--- src/rtl/keypad_pkg.sv ---
// Shared definitions for the 4x4 keypad scanner.
//   state_e     : scanner FSM states (scan, debounce, pressed)
//   tick_div()  : divider terminal count for a tick generator (Fclk / F)
//   cnt_width() : bits needed to hold a counter value in 0..max_val
package keypad_pkg;

  typedef enum logic [1:0] {
    StScan     = 2'd0,
    StDebounce = 2'd1,
    StPressed  = 2'd2
  } state_e;

  function automatic int unsigned tick_div(int unsigned fclk, int unsigned f);
    return fclk / f;
  endfunction

  function automatic int unsigned cnt_width(int unsigned max_val);
    return (max_val < 2) ? 1 : $clog2(max_val + 1);
  endfunction

endpackage

--- src/rtl/tick_gen.sv ---
// Periodic clock-enable generator. The counter runs 1..Fclk/F and ce is high on the
// cycle it holds the terminal count, so the period is exactly Fclk/F cycles.
// Reusable for the display's 1 ms and 100 ms enables.
//   clk : system clock
//   rst : synchronous reset, active-high (counter cleared to 0)
//   ce  : one-cycle enable pulse
module tick_gen
  import keypad_pkg::*;
#(
  parameter int unsigned Fclk = 50000000,
  parameter int unsigned F    = 1000
) (
  input  logic clk,
  input  logic rst,
  output logic ce
);

  localparam int unsigned Tc   = tick_div(Fclk, F);
  localparam int unsigned CntW = cnt_width(Tc);
  localparam logic [CntW-1:0] TcV = CntW'(Tc);

  logic [CntW-1:0] cnt_q, cnt_d;

  always_comb begin
    ce    = (cnt_q == TcV);
    cnt_d = ce ? CntW'(1) : cnt_q + CntW'(1);
  end

  always_ff @(posedge clk) begin
    if (rst) begin
      cnt_q <= '0;
    end else begin
      cnt_q <= cnt_d;
    end
  end

endmodule

--- src/rtl/keypad_scanner.sv ---
// 4x4 hex matrix-keypad scanner. Drives one row low per scan tick, reads the
// active-low columns through a 2-flop synchronizer, debounces presses and releases,
// and shifts each accepted key code into a 16-bit word for the 7-segment display.
//   clk       : system clock
//   rst       : synchronous reset, active-high
//   col_n     : keypad columns, asynchronous, low = contact
//   row_n     : keypad rows, one-hot active-low
//   key_code  : last accepted key, row*4 + col
//   key_valid : one-cycle pulse per accepted key
//   key_held  : high while the accepted key is still down
//   dat       : entered digits, newest in [3:0]
//   ce_scan   : one-cycle scan tick
// Optional feature: define KEYPAD_AUTOREPEAT_EN to re-emit a held key after
// REP_DELAY ticks and then every REP_RATE ticks.
module keypad_scanner
  import keypad_pkg::*;
#(
  parameter int unsigned Fclk      = 50000000,
  parameter int unsigned Fscan     = 1000,
  parameter int unsigned DEB_TICKS = 20,
  parameter int unsigned REP_DELAY = 500,
  parameter int unsigned REP_RATE  = 100
) (
  input  logic        clk,
  input  logic        rst,
  input  logic [3:0]  col_n,
  output logic [3:0]  row_n,
  output logic [3:0]  key_code,
  output logic        key_valid,
  output logic        key_held,
  output logic [15:0] dat,
  output logic        ce_scan
);

  // Debounce count may step one past DEB_TICKS when DEB_TICKS is 1.
  localparam int unsigned DebW = cnt_width(DEB_TICKS + 1);
  localparam logic [DebW-1:0] DebV = DebW'(DEB_TICKS);

  logic [3:0]      col_meta_q, col_s_q;
  state_e          state_q, state_d;
  logic [1:0]      row_q, row_d;
  logic [3:0]      cand_q, cand_d;
  logic [DebW-1:0] cnt_q, cnt_d, cnt_inc;
  logic [3:0]      key_code_q, key_code_d;
  logic [15:0]     dat_q, dat_d;
  logic            valid_q, valid_d;
  logic            held_q, held_d;
  logic            any_low;
  logic [1:0]      low_col;
  logic            cand_low;
  logic            emit;

`ifdef KEYPAD_AUTOREPEAT_EN
  localparam int unsigned RepMax = (REP_DELAY > REP_RATE) ? REP_DELAY : REP_RATE;
  localparam int unsigned HoldW  = cnt_width(RepMax);

  logic [HoldW-1:0] hold_q, hold_d, hold_inc;
  logic             rep_q, rep_d;  // set once the initial delay has elapsed
`endif

  tick_gen #(
    .Fclk (Fclk),
    .F    (Fscan)
  ) u_tick_gen (
    .clk (clk),
    .rst (rst),
    .ce  (ce_scan)
  );

  // Lowest-index low column wins.
  always_comb begin
    any_low = 1'b0;
    low_col = 2'd0;
    for (int i = 3; i >= 0; i--) begin
      if (!col_s_q[i]) begin
        any_low = 1'b1;
        low_col = 2'(i);
      end
    end
  end

  assign cand_low = ~col_s_q[cand_q[1:0]];
  assign cnt_inc  = cnt_q + DebW'(1);

  always_comb begin
    state_d    = state_q;
    row_d      = row_q;
    cand_d     = cand_q;
    cnt_d      = cnt_q;
    key_code_d = key_code_q;
    dat_d      = dat_q;
    valid_d    = 1'b0;
    held_d     = held_q;
    emit       = 1'b0;
`ifdef KEYPAD_AUTOREPEAT_EN
    hold_d     = hold_q;
    rep_d      = rep_q;
    hold_inc   = hold_q + HoldW'(1);
`endif
    if (ce_scan) begin
      unique case (state_q)
        StScan: begin
          if (any_low) begin
            cand_d  = {row_q, low_col};
            cnt_d   = DebW'(1);
            state_d = StDebounce;
          end else begin
            row_d = row_q + 2'd1;
          end
        end
        StDebounce: begin
          if (any_low && (low_col == cand_q[1:0])) begin
            if (cnt_inc >= DebV) begin
              emit    = 1'b1;
              held_d  = 1'b1;
              cnt_d   = '0;  // reused as the release count
              state_d = StPressed;
`ifdef KEYPAD_AUTOREPEAT_EN
              hold_d  = '0;
              rep_d   = 1'b0;
`endif
            end else begin
              cnt_d = cnt_inc;
            end
          end else begin
            cnt_d   = '0;
            state_d = StScan;
          end
        end
        StPressed: begin
          if (cand_low) begin
            cnt_d = '0;
`ifdef KEYPAD_AUTOREPEAT_EN
            if ((!rep_q && (hold_inc == HoldW'(REP_DELAY))) ||
                (rep_q && (hold_inc == HoldW'(REP_RATE)))) begin
              emit   = 1'b1;
              hold_d = '0;
              rep_d  = 1'b1;
            end else begin
              hold_d = hold_inc;
            end
`endif
          end else if (cnt_inc >= DebV) begin
            cnt_d   = '0;
            held_d  = 1'b0;
            row_d   = row_q + 2'd1;
            state_d = StScan;
          end else begin
            cnt_d = cnt_inc;
          end
        end
        default: begin
          cnt_d   = '0;
          state_d = StScan;
        end
      endcase
    end
    if (emit) begin
      valid_d    = 1'b1;
      key_code_d = cand_q;
      dat_d      = {dat_q[11:0], cand_q};
    end
  end

  always_ff @(posedge clk) begin
    if (rst) begin
      col_meta_q <= 4'hF;
      col_s_q    <= 4'hF;
      state_q    <= StScan;
      row_q      <= 2'd0;
      cand_q     <= 4'd0;
      cnt_q      <= '0;
      key_code_q <= 4'd0;
      dat_q      <= 16'd0;
      valid_q    <= 1'b0;
      held_q     <= 1'b0;
    end else begin
      col_meta_q <= col_n;
      col_s_q    <= col_meta_q;
      state_q    <= state_d;
      row_q      <= row_d;
      cand_q     <= cand_d;
      cnt_q      <= cnt_d;
      key_code_q <= key_code_d;
      dat_q      <= dat_d;
      valid_q    <= valid_d;
      held_q     <= held_d;
    end
  end

`ifdef KEYPAD_AUTOREPEAT_EN
  always_ff @(posedge clk) begin
    if (rst) begin
      hold_q <= '0;
      rep_q  <= 1'b0;
    end else begin
      hold_q <= hold_d;
      rep_q  <= rep_d;
    end
  end
`endif

  assign row_n     = ~(4'b0001 << row_q);
  assign key_code  = key_code_q;
  assign key_valid = valid_q;
  assign key_held  = held_q;
  assign dat       = dat_q;

endmodule
--- config.mk ---
export PLATFORM = asap7
export DESIGN_NAME = keypad_scanner
export DESIGN_NICKNAME = d
export VERILOG_FILES = /design/src/rtl/keypad_pkg.sv /design/src/rtl/tick_gen.sv /design/src/rtl/keypad_scanner.sv
export SDC_FILE = /design/constraint.sdc
export NUM_CORES = 1
export LEC_CHECK = 0
export BUFFER_PORTS_ARGS = -buffer_cell BUFx2_ASAP7_75t_R
export CAP_MARGIN = 0
export CORE_MARGIN = 2
export CORE_UTILIZATION = 58
export CORNER = BC
export CTS_BUF_LIST = BUFx16f_ASAP7_75t_R
export CTS_CLUSTER_DIAMETER = 10
export DETAILED_ROUTE_END_ITERATION = 16
export PLACE_DENSITY_LB_ADDON = 0.05
export SLEW_MARGIN = 25
export SYNTH_ARGS = -nofsm -noshare
export SYNTH_HDL_FRONTEND = slang
export SYNTH_HIERARCHICAL = 1
export SYNTH_MINIMUM_KEEP_SIZE = 0
export SYNTH_SLANG_ARGS = --single-unit
--- constraint.sdc ---
# times in ps, capacitances in fF
create_clock -name clk -period 293 [get_ports clk]
set_input_delay 29.3 -clock clk [delete_from_list [all_inputs] [get_ports clk]]
set_output_delay 29.3 -clock clk [all_outputs]
set_load 10 [all_outputs]
==> flow_metrics.env, run 1 <==
export IMPL_ios=33
export IMPL_synth_seq_cells=55
export IMPL_layout_nets=320
export IMPL_cp_required_ps=315
export IMPL_rsz0062_at_grt="no"
export IMPL_synth_distinct_cells=34
export IMPL_fin_cells=373
export IMPL_via_per_inst=6.53
export IMPL_crit_path_end_kind="register"
export IMPL_ys_warnings_count=33
export IMPL_rows=29
export IMPL_fin_worst_skew_ps=2.96
export IMPL_worstMarginPinSlew_ps=57.4
export IMPL_core_area_sq_um=63.0
export IMPL_rr_worst_depth=9
export IMPL_drive_gt1_share_pct=35.9
export IMPL_synth_avg_cell_area_sq_um=0.131
export IMPL_h_tree_depth=2
export IMPL_synthFlopType="DFFHQNx1"
export IMPL_clock_path_buffers=2
export IMPL_layout_commonest_cell="DFFHQNx1"
export IMPL_hold_path_class="primary input to register"
export IMPL_yosysSeqAreaShare_pct=42.0
export IMPL_setup_viol=0
export IMPL_maxCapViolations=0
export IMPL_vias=2437
export IMPL_syn_num_nets=297
export IMPL_post_dp_hpwl_um=438
export IMPL_post_cts_setup_buffers=0
export IMPL_synthCells=291
export IMPL_dieArea_sq_um=147
export IMPL_gp_congestion=0.523
export IMPL_yosysTopAreaCell="DFFHQNx1"
export IMPL_tns_ps=0
export IMPL_holdPathStages=2
export IMPL_path_max_fanout=8
export IMPL_powerDensity_nw_per_um2=13700
export IMPL_whs_ps=9.99
export IMPL_clock_latency_ps=33
export IMPL_floorplan_initialDensity_pct=60.7
export IMPL_root_buffer="BUFx16f"
export IMPL_finalHoldViolations=0
export IMPL_drc_errors=0
export IMPL_leakagePower_nw=28.9
export IMPL_relSlewSlack_pct=82.1
export IMPL_dieHeight_um=12.1
export IMPL_setup_worst_path_class="register to register"
export IMPL_max_freq_ghz=3.76
export IMPL_cts_sinks=55
export IMPL_final_cell_mix="DFFHQNx1 (55), INVx1 (41), NAND2x1 (35)"
export IMPL_outcome="finished, final reports clean"
export IMPL_final_util_pct=67.4
export IMPL_first_iter_violations=76
export IMPL_diodes=0
export IMPL_syn2layout_area_growth_pct=11.1
export IMPL_grt_overflow_total=0
export IMPL_cp_data_arrival_time_ps=287
export IMPL_holdBufCountCts=0
export IMPL_placedCellCount=365
export IMPL_period_share_pct=90.7
export IMPL_vdd_drop_max_v=0.00552
export IMPL_numPortBuffers=32
export IMPL_yosys_top_cells_area="DFFHQNx1 (42%), NAND2x1 (8.0%), OA211x2 (7.9%), INVx1 (4.7%), OAI21x1 (2.7%)"
export IMPL_drt_total_wl_um=605
export IMPL_clk_pin_slew_worst_paths_ps=11
export IMPL_die_w_um=12.1
export IMPL_grt_pass1_wl_um=1010
export IMPL_numCtsBuffers=5
export IMPL_finalMaxSlewViolations=0
export IMPL_wl_per_cell_um=1.62
export IMPL_synthesis_area_sq_um=38.2
export IMPL_start_kind="register"
export IMPL_cts_resized=0
export IMPL_cts_tree="built"
export IMPL_synthArstFlopShare_pct=0
export IMPL_timing_final_crit_period_ps=266
export IMPL_grt_max_degree=34
export IMPL_firstDrtPassIters=2
export IMPL_track_usage_pct=4.96
export IMPL_synth_top_area_share_pct=42.0
export IMPL_antenna_left=0
export IMPL_grt_pass1_vias=2226
layout make-up:
class / instances / area, sq um
Clock buffer: 5 / 1.60
Timing Repair Buffer: 36 / 2.74
Sequential cell: 55 / 16.0
Multi-Input combinational cell: 175 / 18.4
Clock inverter: 3 / 0.248
Inverter: 41 / 1.79
Tap cell: 58 / 1.69
Fill cell: 339 / 20.5
layer usage:
layer / wire length, um / share of wire (%) / GRT usage (%)
M7: 0 / 0 / 0
M4: 42 / 6.9 / 1.56
M6: 0 / 0 / 0
M5: 13 / 2.1 / 1.38
M2: 273 / 45 / 12.1
M3: 276 / 46 / 9.13
through the flow:
step                      setup slack, ps  instance area, sq um  power (W)
after global placement               28.4                  40.6   0.000319
final                                27.2                  42.5   0.000583
after CTS                            28.8                  42.5   0.000586
after detailed placement             26.3                  40.6   0.000319
after global routing                 18.3                  42.5   0.000595
after floorplan                      1.58                  38.2   0.000317
worst paths after layout:
path,from,slack (ps),endpoint
setup / recovery,u_tick_gen/cnt_q[6]$_SDFF_PP0_,27,cnt_q[2]$_SDFFE_PP0P_
hold / removal,col_n[1],10,col_meta_q[1]$_SDFF_PP1_
setup reg to reg,u_tick_gen/cnt_q[6]$_SDFF_PP0_,27,cnt_q[2]$_SDFFE_PP0P_
hold reg to reg,col_meta_q[1]$_SDFF_PP1_,30,col_s_q[1]$_SDFF_PP1_
Yosys cell counts, types with 2 or more instances:
cell type,count
BUFx3,3
AND3x2,3
XNOR2x2,4
OR4x1,4
AO21x1,4
DFFHQNx1,55
AND3x1,9
OR2x2,11
AND4x1,8
OA211x2,26
OR5x1,2
AO32x1,2
AOI221x1,2
XOR2x2,3
OAI21x1,9
AOI21x1,3
OR3x1,12
BUFx6f,4
AND2x2,9
OA21x2,8
AND5x1,3
AOI211x1,4
NOR2x1,7
AND2x4,2
BUFx2,11
NAND2x1,35
INVx1,41
cell families (layout without fill, tap and decap cells):
| logic type | Yosys count | in the layout | synth area share, % |
|---|---|---|---|
| buffers and inverters | 61 | 85 | 9.99 |
| flip-flops | 55 | 55 | 42.0 |
| XOR/XNOR | 7 | 7 | 2.94 |
| AO/OA/AOI/OAI | 59 | 59 | 18.5 |
| AND/OR/NAND/NOR | 109 | 109 | 26.6 |
registers in the layout (all words and copies together), names as in the netlist, 3 cells and up:
register          flops
cnt_q                 5
key_code              3
cand_q                4
dat                  13
col_meta_q            4
u_tick_gen/cnt_q     16
col_s_q               4
power by group:
| group | internal (W) | switching [W] |
|---|---|---|
| sequential | 0.000287 | 0.00000354 |
| clock | 0.000162 | 0.000111 |
| combinational | 0.00000944 | 0.0000104 |
worst max-delay path: stages (launching register included):
cell      delay [ps]
DFFHQNx1          47
INVx1             10
AND4x1            22
AND5x1            30
AND5x1            44
AND2x2            24
AO21x1            30
AND4x1            27
OAI21x1            8
AOI21x1           10
(Power assumes the default switching activity.)
==> run 2: changes to the inputs <==
REMOVE_ABC_BUFFERS = 1   (was unset)
==> run 2 against run 1 <==
Net effect: worst hold slack improved by 0.39 ps; non-clock buffer count is the same; utilization up 0.37 points; largest cell class unchanged; critical path type unchanged; critical path depth down 1.
==> flow_metrics.env, run 2 (synthesis results as in run 1) <==
export IMPL_outcome="finished, final reports clean"
export IMPL_wl_m3_um=258
export IMPL_layout_commonest_cell="DFFHQNx1"
export IMPL_vdd_drop_max_v=0.00572
export IMPL_syn2layout_area_growth_pct=11.7
export IMPL_placedCellCount=365
export IMPL_grt_pass1_vias=2210
export IMPL_diodes=0
export IMPL_grt_pass1_wl_um=988
export IMPL_rsz0062_at_grt="no"
export IMPL_slowest_delay_ps=46
export IMPL_post_dp_hpwl_um=433
export IMPL_antenna_left=0
export IMPL_setup_viol=0
export IMPL_m4_length_um=42
export IMPL_maxCapViolations=0
export IMPL_slowest_stage="DFFHQNx1"
export IMPL_grt_max_degree=28
export IMPL_relSlewSlack_pct=64.3
export IMPL_critPathMostFrequentCell="AND5x1"
export IMPL_dieArea_sq_um=147
export IMPL_core_area_sq_um=63.0
export IMPL_cts_sinks=55
export IMPL_holdBufCountCts=0
export IMPL_setup_worst_path_class="register to register"
export IMPL_powerDensity_nw_per_um2=14100
export IMPL_track_usage_pct=4.91
export IMPL_firstDrtPassIters=2
export IMPL_grt_overflow_total=0
export IMPL_cts_tree="built"
export IMPL_vias=2386
export IMPL_cp_required_ps=317
export IMPL_gp_congestion=0.520
export IMPL_fin_cells=373
export IMPL_drt_total_wl_um=578
export IMPL_cp_cell_sequence="INVx1, AND4x1, AND5x1, AND5x1, AND2x2, AO21x1, AND5x1, OR2x2"
export IMPL_period_share_pct=91.1
export IMPL_timing_final_crit_period_ps=267
export IMPL_whs_ps=10.4
export IMPL_numCtsBuffers=5
export IMPL_clock_path_buffers=2
export IMPL_route_layer_m2_wl_um=266
export IMPL_cts_resized=0
export IMPL_switching_share_pct=19.7
export IMPL_hold_path_class="primary input to register"
export IMPL_finalMaxSlewViolations=0
export IMPL_pwr_share_seq_pct=48.2
export IMPL_numPortBuffers=32
export IMPL_leakagePower_nw=29.1
export IMPL_root_buffer="BUFx16f"
export IMPL_p_comb_share_pct=3.3
export IMPL_drive_gt1_share_pct=35.6
export IMPL_post_cts_setup_buffers=0
export IMPL_wl_per_cell_um=1.55
export IMPL_start_kind="register"
export IMPL_crit_path_end_kind="register"
export IMPL_layout_nets=320
export IMPL_largest_register_ff_count=16
export IMPL_via_per_inst=6.40
export IMPL_first_iter_violations=100
export IMPL_clock_latency_ps=33
export IMPL_max_freq_ghz=3.75
export IMPL_ios=33
export IMPL_clkPwrFrac_pct=48.5
export IMPL_die_w_um=12.1
export IMPL_cp_data_arrival_time_ps=291
export IMPL_finalHoldViolations=0
export IMPL_worstMarginPinSlew_ps=114
export IMPL_intPower_w=0.000485
export IMPL_path_max_fanout=8
export IMPL_dieHeight_um=12.1
export IMPL_h_tree_depth=2
export IMPL_clk_pin_slew_worst_paths_ps=10
export IMPL_drc_errors=0
export IMPL_top_register="u_tick_gen/cnt_q"
export IMPL_final_cell_mix="DFFHQNx1 (55), INVx1 (42), NAND2x1 (35)"
export IMPL_rows=29
export IMPL_switchingPower_w=0.000119
export IMPL_fin_worst_skew_ps=2.48
export IMPL_floorplan_initialDensity_pct=60.7
run 2: cell types whose count changed in the layout (fill, tap and decap cells not counted), sizes merged:
cell,before,now
BUF,41,42
INV,44,43
run 2: final timing paths:
path / startpoint / endpoint / slack (ps) / cells past startpoint
setup / recovery: u_tick_gen/cnt_q[6]$_SDFF_PP0_ / cnt_q[0]$_SDFFE_PP0P_ / 26 / 8
hold / removal: col_n[0] / col_meta_q[0]$_SDFF_PP1_ / 10 / 2
setup reg to reg: u_tick_gen/cnt_q[6]$_SDFF_PP0_ / cnt_q[0]$_SDFFE_PP0P_ / 26 / 8
hold reg to reg: col_meta_q[1]$_SDFF_PP1_ / col_s_q[1]$_SDFF_PP1_ / 31 / 1
run 2: stage by stage:
stage	TNS [ps]	area [sq um]	utilization [%]	setup slack, ps	power [W]
4_1_cts	0	42.7	67.8	27.3	0.000608
5_1_grt	0	42.7	67.8	18.7	0.000617
6_report	0	42.7	67.8	26.1	0.000604
3_3_place_gp	0	40.7	64.6	28.0	0.000319
2_1_floorplan	-103	36.2	-	-6.43	0.000313
3_5_place_dp	0	40.7	64.6	24.4	0.000319
run 2: layer usage:
metal,share of wire (%),vias to the layer above,global-route usage [%]
M1,-,1023,-
M7,0,-,0
M4,7.3,14,1.80
M2,46,1262,11.8
M3,45,87,8.86
M6,0,0,0
M5,1.9,0,1.41
run 2: layout make-up:
cell class | count | area (sq um)
clock buffers | 6 | 1.92
clock inverters | 2 | 0.102
fillers | 351 | 20.3
inverters | 41 | 1.79
multi-input cells | 175 | 18.4
flip-flops and latches | 55 | 16.0
well taps | 58 | 1.69
repair buffers | 36 | 2.80
run 2: power groups by stage:
stage	clock [W]	combinational [W]	sequential (W)
final	0.000293	0.0000199	0.000291
after global routing	0.000305	0.0000210	0.000291
after CTS	0.000297	0.0000200	0.000291
after detailed placement	0	0.0000199	0.000299
after global placement	0	0.0000198	0.000299
after floorplan	0	0.0000143	0.000299
run 2: critical path: cells and delay by family, from the launching register on:
family / cells / cell delay, ps
AO/OA/AOI/OAI: 1 / 31
buffers and inverters: 1 / 10
flip-flops: 1 / 46
AND/OR/NAND/NOR: 6 / 169
